--- config.mk ---
export PLATFORM = ihp-sg13g2
export DESIGN_NAME = register_dump_reader
export DESIGN_NICKNAME = d
export VERILOG_FILES = /design/src/rtl/register_dump_reader.sv
export SDC_FILE = /design/constraint.sdc
export NUM_CORES = 1
export LEC_CHECK = 0
export BUFFER_PORTS_ARGS = -buffer_cell sg13g2_buf_2
export CAP_MARGIN = 10
export CORE_MARGIN = 20
export CORE_UTILIZATION = 54
export CTS_CLUSTER_DIAMETER = 100
export DETAILED_ROUTE_END_ITERATION = 10
export PLACE_DENSITY_LB_ADDON = 0.25
export SYNTH_ARGS = -nofsm -noshare
export SYNTH_HDL_FRONTEND = slang
export SYNTH_SLANG_ARGS = --single-unit
--- constraint.sdc ---
create_clock -name clk -period 2.1 [get_ports clk]
set_clock_uncertainty 0.05 [all_clocks]
set_input_delay 0.315 -clock clk [delete_from_list [all_inputs] [get_ports clk]]
set_output_delay 0.315 -clock clk [all_outputs]
set_load 0.01 [all_outputs]
--- src/rtl/register_dump_reader.sv ---
// Streams registers 0..NUM_REGS-1 out over a valid/ready port, one word per two cycles.
// Optional: define CHECKSUM_EN to append an XOR checksum word after the last register.
module register_dump_reader #(
    parameter int NUM_REGS = 8,
    parameter int SEL_W    = 3
) (
    input  logic             clk,
    input  logic             rst,
    input  logic             start,
    output logic [SEL_W-1:0] reg_sel,
    input  logic [15:0]      reg_data,
    output logic [15:0]      out_data,
    output logic             out_valid,
    input  logic             out_ready,
    output logic             out_last,
    output logic             busy,
    output logic             done
);

    typedef enum logic [2:0] {
        IDLE,
        LOAD,
        SEND,
`ifdef CHECKSUM_EN
        CSUM,
`endif
        DONE
    } state_t;

    localparam logic [SEL_W-1:0] LAST_IDX = SEL_W'(NUM_REGS - 1);

    state_t           state;
    logic [SEL_W-1:0] idx;
`ifdef CHECKSUM_EN
    logic [15:0]      csum;
`endif

    always_ff @(posedge clk) begin
        if (rst) begin
            state     <= IDLE;
            idx       <= '0;
            reg_sel   <= '0;
            out_data  <= '0;
            out_valid <= 1'b0;
            out_last  <= 1'b0;
            busy      <= 1'b0;
            done      <= 1'b0;
`ifdef CHECKSUM_EN
            csum      <= '0;
`endif
        end else begin
            done <= 1'b0;
            case (state)
                IDLE: begin
                    if (start) begin
                        idx     <= '0;
                        reg_sel <= '0;
                        busy    <= 1'b1;
`ifdef CHECKSUM_EN
                        csum    <= '0;
`endif
                        state   <= LOAD;
                    end
                end
                LOAD: begin
                    out_data  <= reg_data;
                    out_valid <= 1'b1;
`ifdef CHECKSUM_EN
                    out_last  <= 1'b0;
`else
                    out_last  <= (idx == LAST_IDX);
`endif
                    state     <= SEND;
                end
                SEND: begin
                    if (out_ready) begin
                        out_valid <= 1'b0;
                        out_last  <= 1'b0;
`ifdef CHECKSUM_EN
                        csum      <= csum ^ out_data;
`endif
                        if (idx != LAST_IDX) begin
                            // reg_sel moves only here so it is stable for the following LOAD
                            idx     <= idx + 1'b1;
                            reg_sel <= idx + 1'b1;
                            state   <= LOAD;
                        end else begin
`ifdef CHECKSUM_EN
                            // accumulator does not yet include the word just accepted
                            out_data  <= csum ^ out_data;
                            out_valid <= 1'b1;
                            out_last  <= 1'b1;
                            state     <= CSUM;
`else
                            done      <= 1'b1;
                            state     <= DONE;
`endif
                        end
                    end
                end
`ifdef CHECKSUM_EN
                CSUM: begin
                    if (out_ready) begin
                        out_valid <= 1'b0;
                        out_last  <= 1'b0;
                        done      <= 1'b1;
                        state     <= DONE;
                    end
                end
`endif
                DONE: begin
                    busy  <= 1'b0;
                    state <= IDLE;
                end
                default: state <= IDLE;
            endcase
        end
    end

endmodule
==> out/summary.txt, run 1 <==
status: finished, final reports clean
n_taps: 0
WP data required: 2.13 ns
Hold Path Class: input pin to flop
core footprint: 3803 um^2
Max Cap Violations: 0
clk sinks: 25
max-fanout violation count: 0
Hold Crit Depth: 2
vias in the first global route: 1,022
fillers: 185
Die Ht: 103.3 um
Synth cell types: 27
Critical Path Start Type: flop
Slew Limit Fails: 0
Max Fclk: 1045 MHz
GRT Total Usage: 0.05706
Initial DRC Count: 57
postcts setup bufs: 0
vias after detailed routing: 979
type of the worst setup path: flop to flop
mapped cell area: 2161 um^2
post-synthesis sequential area ratio: 0.5668
post-synthesis cell count: 118
Area Growth Syn to Fin: 26.28%
endpoint class of the critical path: flop
CTS clk-pin slew, worst paths: 0.08 ns
dpl cell area: 2667 um^2
post-route setup TNS: 0 ns
area share of the largest cell type after synthesis: 0.5668
hold buffer count at cts: 0
total die area: 10,660 um^2
Metal4 wire length: 103 um
largest stage delay on the critical path: 0.26 ns
via/cell ratio: 5.046
Clock Latency Late Sink: 0.21 ns
count of buffers from port buffering: 42
routed wire length: 4113 um
pwr/cell area: 336.7 nW/um^2
routability cong.: 0.5133
slowest CP cell: dfrbpq_1
worst slew pin tran: 0.2533 ns
Synth area leader: dfrbpq_1
clk buf depth: 2
first-pass GRT wire length: 6508 um
Pre-antenna DRT Iters: 4
CTS tree: done
initial antenna violation count: 0
Die W: 103.3 um
CTS Buf Count: 5
Cell Chain, Critical Path: nor2b_2 > buf_1 > nand2_2 > a21oi_2
Starting Density: 0.5682
post-route cell area: 2729 um^2
Min Clock Period, post-route: 0.9568 ns
share of layout cells above drive strength 1: 0.3402
most frequent cells in the layout: buf_2, nand2_1, dfrbpq_1, tiehi, a21oi_1
final hold vios: 0
RSZ-0062 raised after global routing: no
Synth area leaders: dfrbpq_1, nand2_1, a21oi_2, a21oi_1, nand2_2
global route total overflow: 0
# H-tree levels: 2
Yosys reg bits: 25
root buffer cell: buf_2
largest net degree at the start of global routing: 9
Finish-stage setup viols: 0
CP max FO: 8
Mapped Avg Cell Area: 18.31 um^2
DRC Markers: 0
routed length per instance: 21.20 um
Synth Warn #: 1
fin crit share: 0.4556
R2R depth: 4
Arrival @ worst endpoint: 0.99 ns
Antenna Cells: 0
Routed Antenna Nets: 0
commonest non-fill, non-tap cell in the layout: buf_2
Metal3 WL: 1719 um
Post-DP HPWL: 3343 um
max_slew headroom: 0.8990
Nets: 213
Worst VDD drop: 3.264 mV
IO Pins: 43
Metal2 wire length: 2286 um
CTS resizes: 0
LEAKAGE: 80.44 nW
Site Rows: 16
==> worst paths after layout <==
| path | start | to | slack, ns |
|---|---|---|---|
| max reg2reg | state[1] | out_data[6] | 1.14 |
| max | state[1] | out_data[6] | 1.14 |
| min reg2reg | out_data[11] | out_data[11] | 0.26 |
| min | rst | idx[0] | 0.19 |
==> state kept, by name, summed over array words and instances, names as in the netlist <==
name       flops
out_valid      1
state          2
idx            3
done           1
busy           1
out_data      16
out_last       1
==> layout make-up <==
| class | count | area (um^2) | area share |
|---|---|---|---|
| clock inverter | 3 | 16.33 | 0.005984 |
| sequential | 25 | 1225 | 0.4488 |
| inverter | 5 | 27.22 | 0.009973 |
| tie | 25 | 181.4 | 0.06649 |
| multi-input combinational | 81 | 794.7 | 0.2912 |
| timing repair buffer | 50 | 439.1 | 0.1609 |
| clock buffer | 5 | 45.36 | 0.01662 |
==> metal layers <==
metal,vias up,GRT usage,share of wire
Metal5,-,0,0.00049
Metal4,2,0.0004598,0.025
Metal2,410,0.1554,0.56
Metal3,32,0.08246,0.42
Metal1,535,-,-
==> power by group <==
part           internal (mW)  switching [mW]
combinational         0.0389          0.0504
sequential             0.666         0.00930
clock                 0.0522           0.102
==> logic make-up (layout without fill, tap and decap cells) <==
group | after synthesis | count (layout) | share of synthesized area
multiplexers | 1 | 1 | 0.008396
other | 1 | 25 | 0.003359
buffers and inverters | 11 | 63 | 0.06213
AND/OR/NAND/NOR | 51 | 51 | 0.2049
flip-flops | 25 | 25 | 0.5668
AO/OA/AOI/OAI | 29 | 29 | 0.1545
==> stage by stage <==
stage / hold WS [ns] / utilization / instances / setup WS (ns) / total power, mW
floorplan: 0.2529 / - / 142 / 1.235 / 0.7453
global placement: 0.2366 / 0.7013 / 186 / 1.155 / 0.7753
detailed placement: 0.2409 / 0.7013 / 186 / 1.126 / 0.7786
CTS: 0.1776 / 0.7176 / 194 / 1.133 / 0.9248
global route: 0.1735 / 0.7176 / 194 / 1.061 / 0.9527
finish: 0.1928 / 0.7176 / 194 / 1.143 / 0.9189
==> cells in the mapped netlist <==
cell,number
a21o_1,3
a21oi_1,12
a21oi_2,9
a221oi_1,2
and2_1,1
and3_1,1
buf_1,2
buf_16,1
buf_2,1
buf_4,1
buf_8,1
dfrbpq_1,25
inv_1,5
mux2_1,1
nand2_1,26
nand2_2,9
nand2b_1,4
nand3_1,1
nand3b_1,1
nor2_1,1
nor2b_1,2
nor2b_2,1
nor3_1,2
nor4_1,1
o21ai_1,3
or2_1,1
tiehi,1
==> worst max-delay path: cells and delay by family (launching register included) <==
family	cells	cell delay [ns]
simple gates	2	0.20
flops	1	0.26
buf+inv	1	0.25
compound gates	1	0.06
Power figures use the tool's default switching activity.
==> inputs of run 2 (changes only) <==
- CORE_UTILIZATION: 54 -> 50
- clock period: 2.1 -> 1 ns (I/O delays scaled with it)
==> out/summary.txt, run 2 (synthesis results as in run 1) <==
Hold Path Class: input pin to flop
share of layout cells above drive strength 1: 0.3608 (+0.02062)
post-route setup TNS: 0 ns (unchanged)
postcts setup bufs: 0 (unchanged)
Max Cap Violations: 0 (unchanged)
CTS Buf Count: 5 (unchanged)
GRT Total Usage: 0.05516 (-0.001905)
most flop-heavy register: out_data
placed insts: 186 (unchanged)
vias after detailed routing: 953 (-2.7%)
Switching Share: 0.1720 (-0.003724)
Clk pwr share: 0.164 (-0.004)
CTS tree: done
pwr/cell area: 702.4 nW/um^2 (+110%)
Nets: 213 (unchanged)
max-fanout violation count: 0 (unchanged)
Routed Antenna Nets: 0 (unchanged)
type of the worst setup path: flop to flop
Post-DP HPWL: 3496 um (+4.6%)
clk buf depth: 2 (unchanged)
Critical Path Start Type: flop
# H-tree levels: 2 (unchanged)
Area Growth Syn to Fin: 26.87%
Starting Density: 0.5473 (-0.02089)
Pre-antenna DRT Iters: 3 (-1)
Max Fclk: 1096 MHz (+4.8%)
worst slew pin tran: 0.1843 ns (-0.06909 ns)
commonest non-fill, non-tap cell in the layout: buf_2
Finish-stage setup viols: 0 (unchanged)
CTS clk-pin slew, worst paths: 0.07 ns (about the same)
root buffer cell: buf_2
n_taps: 0 (unchanged)
total die area: 11,180 um^2 (+4.9%)
final hold vios: 0 (unchanged)
Site Rows: 16 (unchanged)
status: finished, final reports clean
LEAKAGE: 86.84 nW (+7.9%)
Sequential Power Share: 0.737 (+0.002)
global route total overflow: 0 (unchanged)
max reg flops: 16 (unchanged)
Die W: 105.7 um (+2.4%)
count of buffers from port buffering: 42 (unchanged)
non-filler cells, final: 194 (unchanged)
Arrival @ worst endpoint: 0.92 ns (-0.07 ns)
Antenna Cells: 0 (unchanged)
CP max FO: 7 (-1)
initial antenna violation count: 0 (unchanged)
IO Pins: 43 (unchanged)
endpoint class of the critical path: flop
largest net degree at the start of global routing: 9 (unchanged)
routed wire length: 4164 um (+1.2%)
clk sinks: 25 (unchanged)
RSZ-0062 raised after global routing: no
first-pass GRT wire length: 6681 um (+2.7%)
Worst VDD drop: 7.386 mV (+130%)
cell internal pwr: 1.594 mW (+110%)
Die Ht: 105.7 um (+2.4%)
Psw: 0.3313 mW (+110%)
Gate power share: 0.099 (+0.002)
top flop regs: out_data (16), idx (3), state (2)
fillers: 209 (+13%)
WP data required: 1.01 ns (-1.12 ns)
Slew Limit Fails: 0 (unchanged)
most frequent cells in the layout: buf_2, nand2_1, dfrbpq_1, tiehi, a21oi_1
Clock Latency Late Sink: 0.19 ns (-0.02 ns)
Min Clock Period, post-route: 0.9128 ns (-0.04395 ns)
routability cong.: 0.5283 (+2.9%)
max_slew headroom: 0.9265 (+0.02755)
routed length per instance: 21.46 um (+1.2%)
core footprint: 3948 um^2 (+3.8%)
via/cell ratio: 4.912 (-2.7%)
fin crit share: 0.9128 (+0.4572)
dpl cell area: 2676 um^2 (+0.34%)
vias in the first global route: 1,045 (+2.3%)
Initial DRC Count: 49 (-14%)
post-route cell area: 2742 um^2 (+0.47%)
DRC Markers: 0 (unchanged)
==> run 2: cell count changes in the layout (fill, tap and decap cells not counted) <==
cell | before | now
buf_2 | 47 | 50
buf_4 | 0 | 1
buf_1 | 8 | 4
==> run 2: area by class of cell <==
cell class | instances | area (um^2) | share of cell area
timing repair buffer | 50 | 451.8 | 0.1648
clock buffer | 5 | 45.36 | 0.01655
inverter | 5 | 27.22 | 0.009927
multi-input combinational | 81 | 794.7 | 0.2899
tie | 25 | 181.4 | 0.06618
sequential | 25 | 1225 | 0.4467
clock inverter | 3 | 16.33 | 0.005956
==> run 2: power groups by stage <==
stage	Combinational, mW	Sequential [mW]	Clock, mW
final	0.191	1.42	0.315
after detailed placement	0.191	1.45	0
after global placement	0.184	1.45	0
after CTS	0.191	1.42	0.324
after floorplan	0.112	1.45	0
after global routing	0.214	1.42	0.361
==> run 2: stage by stage <==
step                hold slack [ns]  worst slack, ns  utilization  total power, mW
finish                      0.05085          0.08720       0.6944            1.926
global route                0.03456          0.02098       0.6944            1.994
CTS                         0.04175          0.03680       0.6935            1.935
detailed placement           0.2426          0.06899       0.6778            1.639
global placement             0.2358           0.1095       0.6778            1.631
floorplan                    0.1587           0.1349            -            1.565
==> run 2: worst paths after layout <==
check / start / end / slack (ns) / depth (start not counted)
worst max-delay path: state[1] / idx[2] / 0.09 / 3
worst min register to register: out_data[13] / out_data[13] / 0.26 / 2
worst min-delay path: rst / state[1] / 0.05 / 2
worst max register to register: state[1] / idx[2] / 0.09 / 3
==> run 2: worst max-delay path: stages, from the launching register on <==
cell,delay [ns]
dfrbpq_1,0.27
nand3b_1,0.18
or2_1,0.15
a221oi_1,0.13
==> run 2: timing repair <==
item | in CTS | in global routing
hold buffers | 0 | 0
resized for setup | 0 | 2
endpoints found under the setup margin | 0 | 12
==> run 2: layer usage <==
metal	GRT usage	wire, um	vias to the layer above
Metal1	-	-	532
Metal2	0.1481	2352	415
Metal3	0.08132	1774	6
Metal4	0	37	0
Metal5	0	0	-
==> inputs of run 3 (changes only) <==
==> constraint.sdc (replaced) <==
create_clock -name clk -period 0.91 [get_ports clk]
set_clock_uncertainty 0.05 [all_clocks]
set_input_delay 0.1365 -clock clk [delete_from_list [all_inputs] [get_ports clk]]
set_output_delay 0.1365 -clock clk [all_outputs]
set_load 0.05 [all_outputs]
==> out/summary.txt, run 3 (synthesis results as in run 1) <==
CTS clk-pin slew, worst paths: 0.07 ns (about the same)
Slew Limit Fails: 0 (unchanged)
total die area: 11,180 um^2 (unchanged)
routed wire length: 4070 um (-2.3%)
Min Clock Period, post-route: 0.8401 ns (-0.07274 ns)
global route total overflow: 0 (unchanged)
CP max FO: 7 (unchanged)
pwr/cell area: 788.2 nW/um^2 (+12%)
Pre-antenna DRT Iters: 4 (+1)
share of layout cells above drive strength 1: 0.3795 (+0.01866)
type of the worst setup path: flop to flop
routability cong.: 0.5176 (-2.0%)
Initial DRC Count: 58 (+18%)
endpoint class of the critical path: flop
clk buf depth: 2 (unchanged)
Metal4 wire length: 105 um (+180%)
slowest CP cell: dfrbpq_2
Hold Crit Depth: 2 (unchanged)
largest stage delay on the critical path: 0.24 ns (-0.03 ns)
Arrival @ worst endpoint: 0.86 ns (-0.06 ns)
core footprint: 3948 um^2 (unchanged)
Area Growth Syn to Fin: 28.63%
Critical Path Start Type: flop
Critical Path Sink: out_data[8]
hold slack final: 0.04355 ns (-0.007300 ns)
initial antenna violation count: 0 (unchanged)
status: finished, final reports clean
Starting Density: 0.5473 (unchanged)
max reg flops: 16 (unchanged)
Max Cap Violations: 0 (unchanged)
Hold Path Class: input pin to flop
hold buffer count at cts: 0 (unchanged)
R2R Setup Slk: 0.07 ns (-0.02 ns)
commonest non-fill, non-tap cell in the layout: buf_2
Site Rows: 16 (unchanged)
worst flop-to-flop path endpoint: out_data[8]
root buffer cell: buf_2
top flop regs: out_data (16), idx (3), state (2)
count of buffers from port buffering: 42 (unchanged)
cell family with most CP delay: flip-flops
clk sinks: 25 (unchanged)
# H-tree levels: 2 (unchanged)
Worst VDD drop: 7.136 mV (-3.4%)
Max Fclk: 1190 MHz (+8.7%)
Die Ht: 105.7 um (unchanged)
fin util: 0.7040 (+0.009651)
max-fanout violation count: 0 (unchanged)
most frequent cells in the layout: buf_2, nand2_1, tiehi, dfrbpq_1, a21oi_1
first-pass GRT wire length: 6465 um (-3.2%)
vias in the first global route: 988 (-5.5%)
LEAKAGE: 87.80 nW (+1.1%)
R2R depth: 4 (+1)
Routed Antenna Nets: 0 (unchanged)
via/cell ratio: 4.795 (-2.4%)
final hold vios: 0 (unchanged)
max_slew headroom: 0.9105 (-0.01598)
Die W: 105.7 um (unchanged)
Levels on crit path: 4 (+1)
Cell Chain, Critical Path: nand2b_1 > buf_2 > nand2_1 > a21oi_2
IO Pins: 43 (unchanged)
CP Buf/Inv Count: 1 (+1)
r2r startpoint: state[1]
CTS Buf Count: 5 (unchanged)
Metal3 WL: 1691 um (-4.7%)
hold_sp: rst
DRC Markers: 0 (unchanged)
largest net degree at the start of global routing: 9 (unchanged)
Post-DP HPWL: 3418 um (-2.2%)
n_taps: 0 (unchanged)
Clock Latency Late Sink: 0.20 ns (about the same)
most flop-heavy register: out_data
fin crit share: 0.9231 (+0.01035)
worst slew pin tran: 0.2243 ns (+0.04008 ns)
vias after detailed routing: 935 (-1.9%)
CTS tree: done
Antenna Cells: 0 (unchanged)
Metal2 wire length: 2273 um (-3.4%)
crit path from: state[1]
WP data required: 0.93 ns (-0.08 ns)
GRT Total Usage: 0.05459 (-0.0005706)
Finish-stage setup viols: 0 (unchanged)
Nets: 214 (+0.47%)
routed length per instance: 20.87 um (-2.8%)
fillers: 197 (-5.7%)
==> run 3: changes by cell type in the layout (fill, tap and decap cells not counted), sizes merged <==
cell / change
buf: +1
==> run 3: timing repair <==
action                                  4_1_cts  5_1_grt
pin swaps                                     0        1
resized for setup                             1        3
endpoints found under the setup margin        6       19
setup buffers                                 0        1
==> run 3: worst min-delay path by stage <==
stage              endpoint
3_3_place_gp   out_data[15]
6_report             idx[0]
3_5_place_dp   out_data[13]
5_1_grt         out_data[5]
4_1_cts         out_data[5]
2_1_floorplan          done
==> run 3: layout make-up <==
type	instances	area, um^2	area share
Clock inverter	3	16.33	0.005875
Tie cell	25	181.4	0.06527
Multi-Input combinational cell	81	794.7	0.2859
Inverter	5	27.22	0.009791
Clock buffer	5	45.36	0.01632
Sequential cell	25	1230	0.4426
Timing Repair Buffer	51	484.4	0.1743
==> run 3: report_power, final <==
group	total, mW	internal (mW)	switching (mW)
logic	0.288	0.103	0.184
registers	1.56	1.54	0.0217
clock network	0.340	0.120	0.220
==> run 3: per-layer routing <==
| layer | GRT usage | part of all wire |
|---|---|---|
| Metal3 | 0.07868 | 0.42 |
| Metal5 | 0 | 0 |
| Metal2 | 0.1490 | 0.56 |
| Metal4 | 0 | 0.026 |
==> run 3: metrics by stage <==
step                power, mW  cell area [um^2]    TNS, ns  instances  worst slack (ns)
finish                  2.191              2780          0        195           0.06994
global route            2.269              2780  -0.003947        195         -0.003947
CTS                     2.204              2767          0        194           0.01226
detailed placement      1.879              2703  -0.005318        186         -0.005318
global placement        1.872              2703          0        186           0.05521
floorplan               1.788              2335          0        142          0.005584
